--- src/rtl/mips_pkg.sv ---
// Shared constants for the multicycle MIPS subset: opcodes, funct codes,
// ALU control codes and the controller state encoding.
package mips_pkg;

  localparam logic [5:0] OpLb    = 6'b100000;
  localparam logic [5:0] OpSb    = 6'b101000;
  localparam logic [5:0] OpRtype = 6'b000000;
  localparam logic [5:0] OpBeq   = 6'b000100;
  localparam logic [5:0] OpJ     = 6'b000010;
  localparam logic [5:0] OpAddi  = 6'b001000;

  localparam logic [5:0] FnAdd = 6'b100000;
  localparam logic [5:0] FnSub = 6'b100010;
  localparam logic [5:0] FnAnd = 6'b100100;
  localparam logic [5:0] FnOr  = 6'b100101;
  localparam logic [5:0] FnSlt = 6'b101010;

  typedef enum logic [2:0] {
    AluAnd  = 3'b000,
    AluOr   = 3'b001,
    AluAdd  = 3'b010,
    AluZero = 3'b011,
    AluSub  = 3'b110,
    AluSlt  = 3'b111
  } alu_ctl_e;

  // StMemAdr is the A+imm step shared by lb, sb and addi (it is addi's execute step).
  typedef enum logic [3:0] {
    StFetch1  = 4'd0,
    StFetch2  = 4'd1,
    StFetch3  = 4'd2,
    StFetch4  = 4'd3,
    StDecode  = 4'd4,
    StMemAdr  = 4'd5,
    StLbRd    = 4'd6,
    StLbWr    = 4'd7,
    StSbWr    = 4'd8,
    StRtypeEx = 4'd9,
    StRtypeWr = 4'd10,
    StBeqEx   = 4'd11,
    StJEx     = 4'd12,
    StAddiWr  = 4'd13
  } state_e;

endpackage

--- src/rtl/mips_ctrl.sv ---
// Controller: instruction-sequencing FSM with registered store strobe,
// plus the ALU operation decode.
module mips_ctrl
  import mips_pkg::*;
(
  input  logic     clk,
  input  logic     reset,
  input  logic [5:0] op,
  input  logic [5:0] funct,
  output state_e   state,
  output logic     memwrite,
  output alu_ctl_e alucontrol
);

  // State sequencing; memwrite is registered so it is high only while in StSbWr.
  always_ff @(posedge clk or negedge reset) begin
    if (!reset) begin
      state    <= StFetch1;
      memwrite <= 1'b0;
    end else begin
      memwrite <= (state == StMemAdr) && (op == OpSb);
      unique case (state)
        StFetch1: state <= StFetch2;
        StFetch2: state <= StFetch3;
        StFetch3: state <= StFetch4;
        StFetch4: state <= StDecode;
        StDecode: begin
          case (op)
            OpLb, OpSb, OpAddi: state <= StMemAdr;
            OpRtype:            state <= StRtypeEx;
            OpBeq:              state <= StBeqEx;
            OpJ:                state <= StJEx;
            default:            state <= StFetch1;
          endcase
        end
        StMemAdr: begin
          case (op)
            OpLb:    state <= StLbRd;
            OpSb:    state <= StSbWr;
            default: state <= StAddiWr;
          endcase
        end
        StLbRd:    state <= StLbWr;
        StRtypeEx: state <= StRtypeWr;
        default:   state <= StFetch1;
      endcase
    end
  end

  // ALU operation: funct-driven for R-type, subtract for beq, add otherwise.
  always_comb begin
    alucontrol = AluAdd;
    if (state == StRtypeEx) begin
      case (funct)
        FnAdd:   alucontrol = AluAdd;
        FnSub:   alucontrol = AluSub;
        FnAnd:   alucontrol = AluAnd;
        FnOr:    alucontrol = AluOr;
        FnSlt:   alucontrol = AluSlt;
        default: alucontrol = AluZero;
      endcase
    end else if (state == StBeqEx) begin
      alucontrol = AluSub;
    end
  end

endmodule

--- src/rtl/mips_datapath.sv ---
// Datapath: PC, instruction register, A/B/ALUOut/data registers, ALU and
// the 2-read/1-write register file. Actions are keyed off the controller state.
module mips_datapath
  import mips_pkg::*;
#(
  parameter int unsigned WIDTH   = 8,
  parameter int unsigned REGBITS = 3
) (
  input  logic             clk,
  input  logic             reset,
  input  state_e           state,
  input  alu_ctl_e         alucontrol,
  input  logic [WIDTH-1:0] memdata,
  output logic [5:0]       op,
  output logic [5:0]       funct,
  output logic [WIDTH-1:0] addr,
  output logic [WIDTH-1:0] writedata
);

  localparam logic [WIDTH-1:0] PcOne = WIDTH'(1);

  logic [WIDTH-1:0] pc_q, a_q, b_q, aluout_q, mdr_q;
  logic [31:0]      ir_q;
  logic [WIDTH-1:0] rf [2**REGBITS];

  logic [REGBITS-1:0] rs, rt, rd;
  logic [WIDTH-1:0]   imm, br_off, rd1, rd2;
  logic [WIDTH-1:0]   alu_b, sum, diff, alu_y;
  logic               rf_we;
  logic [REGBITS-1:0] rf_wa;
  logic [WIDTH-1:0]   rf_wd;
  logic               unused_ir;

  assign op     = ir_q[31:26];
  assign funct  = ir_q[5:0];
  assign rs     = ir_q[21 +: REGBITS];
  assign rt     = ir_q[16 +: REGBITS];
  assign rd     = ir_q[11 +: REGBITS];
  assign imm    = ir_q[WIDTH-1:0];
  // Word offset scaled to bytes; serves as branch offset and jump target.
  assign br_off = {ir_q[WIDTH-3:0], 2'b00};
  assign unused_ir = ^ir_q;

  assign rd1 = (rs == '0) ? '0 : rf[rs];
  assign rd2 = (rt == '0) ? '0 : rf[rt];

  assign addr      = (state == StLbRd || state == StSbWr) ? aluout_q : pc_q;
  assign writedata = b_q;

  // ALU: second operand is the immediate only in the address/addi step.
  assign alu_b = (state == StMemAdr) ? imm : b_q;
  assign sum   = a_q + alu_b;
  assign diff  = a_q - alu_b;

  // ALU result selection.
  always_comb begin
    alu_y = '0;
    case (alucontrol)
      AluAnd:  alu_y = a_q & alu_b;
      AluOr:   alu_y = a_q | alu_b;
      AluAdd:  alu_y = sum;
      AluSub:  alu_y = diff;
      AluSlt:  alu_y = {{(WIDTH-1){1'b0}}, diff[WIDTH-1]};
      default: alu_y = '0;
    endcase
  end

  // Architectural and staging register updates per controller state.
  always_ff @(posedge clk or negedge reset) begin
    if (!reset) begin
      pc_q     <= '0;
      ir_q     <= '0;
      a_q      <= '0;
      b_q      <= '0;
      aluout_q <= '0;
      mdr_q    <= '0;
    end else begin
      case (state)
        StFetch1: begin ir_q[7:0]   <= memdata[7:0]; pc_q <= pc_q + PcOne; end
        StFetch2: begin ir_q[15:8]  <= memdata[7:0]; pc_q <= pc_q + PcOne; end
        StFetch3: begin ir_q[23:16] <= memdata[7:0]; pc_q <= pc_q + PcOne; end
        StFetch4: begin ir_q[31:24] <= memdata[7:0]; pc_q <= pc_q + PcOne; end
        StDecode: begin
          a_q      <= rd1;
          b_q      <= rd2;
          aluout_q <= pc_q + br_off;
        end
        StMemAdr, StRtypeEx: aluout_q <= alu_y;
        StLbRd:              mdr_q    <= memdata;
        StBeqEx:             if (alu_y == '0) pc_q <= aluout_q;
        StJEx:               pc_q <= br_off;
        default: ;
      endcase
    end
  end

  // Register-file write port selection.
  always_comb begin
    rf_we = 1'b0;
    rf_wa = '0;
    rf_wd = aluout_q;
    case (state)
      StLbWr:    begin rf_we = 1'b1; rf_wa = rt; rf_wd = mdr_q; end
      StRtypeWr: begin rf_we = 1'b1; rf_wa = rd; end
      StAddiWr:  begin rf_we = 1'b1; rf_wa = rt; end
      default: ;
    endcase
  end

  // Register file write; register 0 is never written.
  always_ff @(posedge clk) begin
    if (rf_we && rf_wa != '0) rf[rf_wa] <= rf_wd;
  end

endmodule

--- src/rtl/mips_cpu.sv ---
// Multicycle, non-pipelined MIPS subset with a byte-wide memory port.
module mips_cpu
  import mips_pkg::*;
#(
  parameter int unsigned WIDTH   = 8,
  parameter int unsigned REGBITS = 3
) (
  input  logic             clk,
  input  logic             reset,
  input  logic [WIDTH-1:0] memdata,
  output logic             memwrite,
  output logic [WIDTH-1:0] addr,
  output logic [WIDTH-1:0] writedata
);

  state_e     state;
  alu_ctl_e   alucontrol;
  logic [5:0] op, funct;

  mips_ctrl u_ctrl (
    .clk        (clk),
    .reset      (reset),
    .op         (op),
    .funct      (funct),
    .state      (state),
    .memwrite   (memwrite),
    .alucontrol (alucontrol)
  );

  mips_datapath #(
    .WIDTH   (WIDTH),
    .REGBITS (REGBITS)
  ) u_datapath (
    .clk        (clk),
    .reset      (reset),
    .state      (state),
    .alucontrol (alucontrol),
    .memdata    (memdata),
    .op         (op),
    .funct      (funct),
    .addr       (addr),
    .writedata  (writedata)
  );

endmodule

--- config.mk ---
export PLATFORM = asap7
export DESIGN_NAME = mips_cpu
export DESIGN_NICKNAME = d
export VERILOG_FILES = /design/src/rtl/mips_pkg.sv /design/src/rtl/mips_ctrl.sv /design/src/rtl/mips_datapath.sv /design/src/rtl/mips_cpu.sv
export SDC_FILE = /design/constraint.sdc
export NUM_CORES = 1
export LEC_CHECK = 0
export BUFFER_PORTS_ARGS = -buffer_cell BUFx4_ASAP7_75t_R
export CORE_MARGIN = 1.2
export CORE_UTILIZATION = 28
export CORNER = TC
export DETAILED_ROUTE_END_ITERATION = 8
export MAX_ROUTING_LAYER = M5
export PLACE_DENSITY = 0.46
export SETUP_SLACK_MARGIN = 50.0
export SLEW_MARGIN = 20
export SYNTH_ARGS = -nofsm -noshare
export SYNTH_HDL_FRONTEND = slang
export SYNTH_SLANG_ARGS = --single-unit
--- constraint.sdc ---
# times in ps, capacitances in fF
create_clock -name clk -period 1810 [get_ports clk]
set_input_delay 271.5 -clock clk [delete_from_list [all_inputs] [get_ports clk]]
set_output_delay 271.5 -clock clk [all_outputs]
set_load 2 [all_outputs]
## Yosys cells after proc, flatten, opt, wreduce, memory -nomap -nowiden

Memories as Yosys holds them, arrays and structs flattened.
Cells that the tools add are included.

| storage, ports and cells | value |
|---|---|
| register bits after elaboration | 75 |
| latch bits | 0 |
| memory bits (writable) | 64 |
| memory bits (read-only) | 0 |
| input port bits | 10 |
| output and inout bits | 17 |
| word-level logic and storage cells | 83 |
| memories | 1 |

Memories:

| name | words | bits a word | rd ports | clocked after Yosys merged registers in | write ports | line | RTL |
|---|---|---|---|---|---|---|---|
| u_datapath.rf | 8 | 8 | 2 | 0 | 1 | mips_datapath.sv:24 | `logic [WIDTH-1:0] rf [2**REGBITS];` |

| operators by class | value |
|---|---|
| add/sub/neg operators | 4 |
| $mul | 0 |
| divide/modulo/power cells | 0 |
| magnitude comparators | 0 |
| equality and inequality tests | 28 |
| shift operators | 0 |
| multiplexer cells | 19 |
| bitwise logic cells | 2 |
| reduce and logical (&&, ||, !) cells | 18 |

Operators with widths:

| cell | number |
|---|---|
| 8-bit two-way mux | 6 |
| 6-bit equality test (second input constant) | 7 |
| 8-bit one-hot mux with 5 select lines | 1 |
| 4-bit one-hot mux with 8 select lines | 1 |
| 4-bit equality test (second input constant) | 6 |
| 8-bit one-hot mux with 3 select lines | 1 |
| 8-bit adder | 2 |
| 4-bit by 3-bit equality test with 1-bit output (second input constant) | 4 |
| 4-bit one-hot mux with 4 select lines | 1 |
| 8-bit one-hot mux with 2 select lines | 1 |
| 3-bit one-hot mux with 5 select lines | 1 |
| 3-bit zero test | 3 |
| 8-bit by 1-bit adder with 8-bit output (second input constant) | 1 |
| 8-bit bitwise AND | 1 |
| 4-bit by 2-bit equality test with 1-bit output (second input constant) | 2 |
| 8-bit zero test | 1 |
| 8-bit bitwise OR | 1 |
| 4-bit one-hot mux with 2 select lines | 1 |
| 8-bit subtractor | 1 |
| 3-bit equality test (second input constant) | 2 |
| 6-bit by 2-bit equality test with 1-bit output (second input constant) | 1 |
| 6-bit by 3-bit equality test with 1-bit output (second input constant) | 1 |
| 6-bit by 4-bit equality test with 1-bit output (second input constant) | 1 |
| 6-bit zero test | 1 |
| 16 further kinds | 23 |

## Logic depth before layout (Yosys ltp)

| logic depth | value |
|---|---|
| word-level depth | 8 |
| gate-level depth with buffers | 18 |
| depth with buffers taken out | 15 |

## By module

From an unflattened synthesis, not the netlist that was laid out.

| unflattened totals | value |
|---|---|
| cells, all modules | 987 |
| area total of the unflattened synthesis | 124.674 µm² |

Modules (own cells, without submodules):

| module | times used | cells an instance | area each (µm²) | seq. area each (µm²) |
|---|---|---|---|---|
| mips_datapath | 1 | 931 | 118.535 | 40.212 |
| mips_ctrl | 1 | 56 | 6.138 | 1.895 |

## Least setup slack after synthesis

No wires, ideal clock.

| path | value |
|---|---|
| path type | register to register |
| start point | reg u_ctrl.state[0] |
| end point | reg u_datapath.pc_q[1] |
| arrival | 588.6 ps |
| path slack | 1,212.9 ps |
| stages on the path, launching flop included | 19 |
| path buffers | 3 |
| period minus slack after synthesis | 597.1 ps |
| cell sequence | DFFASRHQNx1 BUFx6f NOR2x2 AND3x1 OR2x2 BUFx2 INVx1 FAx1 INVx1 OA211x2 OR3x1 AO33x2 XOR2x2 AOI221x1 NAND3x1 OR4x1 BUFx6f OR4x1 AO22x2 |

| on the way | value |
|---|---|
| cells in the longest elaborated chain, start to end | 8 |
| elaborated cells between the ends (all ways) | 27 |

Ends and longest elaborated chain:

| element | line | RTL |
|---|---|---|
| start, declared | mips_ctrl.sv:10 | `output state_e state,` |
| start signal, assigned | mips_ctrl.sv:18 | `state <= StFetch1;` |
| start signal, assigned | mips_ctrl.sv:23 | `StFetch1: state <= StFetch2;` |
| start signal, assigned | mips_ctrl.sv:24 | `StFetch2: state <= StFetch3;` |
| branches (longest 8 deep; another with 8-bit subtractor) | n/a |  |
| end signal, assigned | mips_datapath.sv:79 | `StFetch1: begin ir_q[7:0] <= memdata[7:0]; pc_q <= pc_q + PcOne; end` |
| end signal, assigned | mips_datapath.sv:90 | `StBeqEx: if (alu_y == '0) pc_q <= aluout_q;` |
| end signal, assigned | mips_datapath.sv:91 | `StJEx: pc_q <= br_off;` |
| end, declared | mips_datapath.sv:22 | `logic [WIDTH-1:0] pc_q, a_q, b_q, aluout_q, mdr_q;` |

Parallel ways; which one is timed is not known.
A chain may end at the register's enable or synchronous reset.

## Worst setup path after layout

| path | value |
|---|---|
| start point | reg u_ctrl.state[0] |
| end point | reg u_datapath.pc_q[3] |

The elaborated chain is that of the path after synthesis.

==> impl_metrics.toml <==
[status]
outcome = "finished, final reports clean"

[detailed_routing]
detail_route.wirelength.m2_um = 1500
ant_nets = 0
wl_m4_um = 175
vias = 9883
totalWireLength_um = 3460
dr_wl_m3_um = 1710
remaining_drc_errors = 0
drt-pass1-iter-count = 4
drt_iter0_markers = 209
viasPerCell = 7.87
wl_per_cell_um = 2.76

[clocking]
cts-root-buf = "BUFx8"
cts_tree = "built"
cts_resized = 0
htreeDepth = 4
hold_buffers = 0
clock_sinks = 124
clock_path_buffers = 2
post-cts-setup-buffers = 0
cts.clk_slew.worst_paths_ps = 13
cts_made_buffers = 17
insertion_delay_ps = 89

[setup_path]
rr_startpoint = "u_ctrl.state[0]"
reg2regPathDepth = 14
reg2reg_slack_ps = 984
endpoint_kind = "flip-flop"
cp_data_required_time_ps = 1886
critical_path_class = "flip-flop to flip-flop"
startpoint_type = "flip-flop"
arrival_ps = 903
r2r-end = "u_datapath.pc_q[3]"
critPathMaxFanout = 35

[timing]
setup_viol = 0
min_period_ps = 826
skew_ps = 16.4
fin_tns_setup_ps = 0
rsz0062_at_grt = "no"
fmax_mhz = 1210
post-route-period-util_pct = 45.7
tightest_slew_ps = 249
hold_viol = 0
final_max_slew_viol_count = 0
slew_headroom_pct = 22.3

[yosys]
synthArstFlopShare_pct = 54.8
synth_ff_type = "DFFASRHQNx1"
synth_top_area_cell = "DFFASRHQNx1"
synth_top_area_share_pct = 19.7
synth_common_cells = "123 x AO21x1, 89 x NAND2x1, 82 x NOR2x1, 77 x INVx1, 68 x DFFASRHQNx1"
synth.avg_cell_area_um2 = 0.125
synth_area_leaders = "DFFASRHQNx1 20%, DFFHQNx1 13%, AO21x1 8.2%"
syn_area_um2 = 131
ys_ff_latch = 124
ys_seq_area_share_pct = 32.3
syn_inst = 1047
synth-warning-count = 2
yosysMostFrequentCell = "AO21x1"
yosysUniqueCellTypes = 52

[job]
drv_cap = 0

[floorplanning]
start_util_pct = 28.4
core-area_um2 = 460
fp.dieH_um = 24.0
num_rows = 79
die_w_um = 24.0
die-area_um2 = 576
ios = 27

[min_path]
whs_path_depth = 2
whs_endpoint = "u_datapath.rf[7][1]"
hold_class = "flip-flop to flip-flop"
holdCritStartpoint = "u_datapath.rf[7][1]"

[finish]
fin_cells = 1255
synthToLayoutAreaGrowth_pct = 9.53
fillers = 2187
drive_above_1_share_pct = 25.3
antenna_cells = 0
fin_nets = 1100

[global_routing]
grt_max_degree = 69
grt_first_pass_wirelength_um = 5160
track_usage_pct = 9.41
grt_pass1_vias = 8637
grt_overflow = 0

[place]
place_inst = 1223
io_buffers = 26
hpwlAfterDp_um = 2490
gp_congestion = 0.612

[pwr]
leakagePower_uw = 0.108
powerDensity_nw_per_um2 = 5070
peakVddDrop_uv = 1410
cells in the final DEF (no fill, tap or decap), types with 48 or more instances in the layout:
| cell type | instances |
|---|---|
| AO21x1 | 123 |
| NAND2x1 | 89 |
| INVx1 | 77 |
| DFFHQNx1 | 56 |
| NOR2x1 | 82 |
| OR3x1 | 48 |
| TIEHIx1 | 68 |
| DFFASRHQNx1 | 68 |
| OA211x2 | 54 |
| OA21x2 | 54 |
final cells by class:
type / instances / area, um^2 / area share [%]
sequential: 124 / 42.1 / 29.5
multi-input combinational: 762 / 78.4 / 54.8
clock buffer: 21 / 6.72 / 4.70
tie: 68 / 2.97 / 2.08
inverter: 81 / 3.60 / 2.52
timing repair buffer: 30 / 3.00 / 2.10
clock inverter: 11 / 1.56 / 1.09
tap: 158 / 4.61 / 3.22
sequential cells by signal, indices dropped and copies added, names as in the netlist:
register	count
u_ctrl.memwrite	1
u_datapath.a_q	8
u_datapath.writedata	8
u_datapath.aluout_q	8
u_datapath.rf	56
u_datapath.mdr_q	8
u_datapath.ir_q	23
u_datapath.pc_q	8
u_ctrl.state	4
kinds of logic after synthesis:
logic type,count (synthesis),synth area share [%]
AOI/OAI and AO/OA,346,29.0
adders and majority gates,14,1.74
xor gates and xnor gates,15,1.84
DFF,124,32.3
other,1,0.0335
buffers and inverters,160,7.65
and+or+nand+nor,387,27.4
metal layers:
metal	vias up	track usage [%]	part of all wire, %
M1	3719	-	-
M5	0	1.93	2.1
M4	50	1.79	5.1
M3	384	14.5	50
M2	5730	17.0	43
M7	-	-	0
M6	0	-	0
stage by stage:
stage / hold slack (ps) / power, uW / util (%) / area, um^2 / worst slack (ps)
after global placement: 67.9 / 596 / 29.3 / 135 / 1013
after CTS: 67.7 / 727 / 31.1 / 143 / 1002
after detailed placement: 67.4 / 596 / 29.3 / 135 / 1005
after global routing: 70.5 / 753 / 31.1 / 143 / 954
after floorplan: 65.2 / 544 / - / 133 / 1213
final: 67.7 / 725 / 31.1 / 143 / 984
worst max-delay path by stage:
stage	start	end	slack, ps	depth (start not counted)
finish	u_ctrl.state[0]	u_datapath.pc_q[3]	984	14
global route	u_ctrl.state[0]	u_datapath.pc_q[3]	954	14
CTS	u_ctrl.state[0]	u_datapath.pc_q[3]	1002	14
detailed placement	u_ctrl.state[0]	u_datapath.pc_q[3]	1005	14
global placement	u_ctrl.state[0]	u_datapath.pc_q[3]	1013	14
floorplan	u_ctrl.state[0]	u_datapath.pc_q[1]	1213	18
critical path: stages (launching register included):
cell         delay, ps
DFFASRHQNx1        128
NOR2x2              99
NAND2x2             74
AOI211x1            48
FAx1                56
INVx1               25
OA211x2             43
OR3x1               29
AO33x2              50
XOR2x2              31
AOI221x1            27
NAND3x1             14
OR4x1               81
OR5x1               57
OA211x2             38
report_power, final:
group | internal [uW] | switching [uW]
clock network | 83.8 | 46.0
registers | 136 | 59.3
logic | 196 | 204
Note: power is estimated with default switching activity, not from simulation.
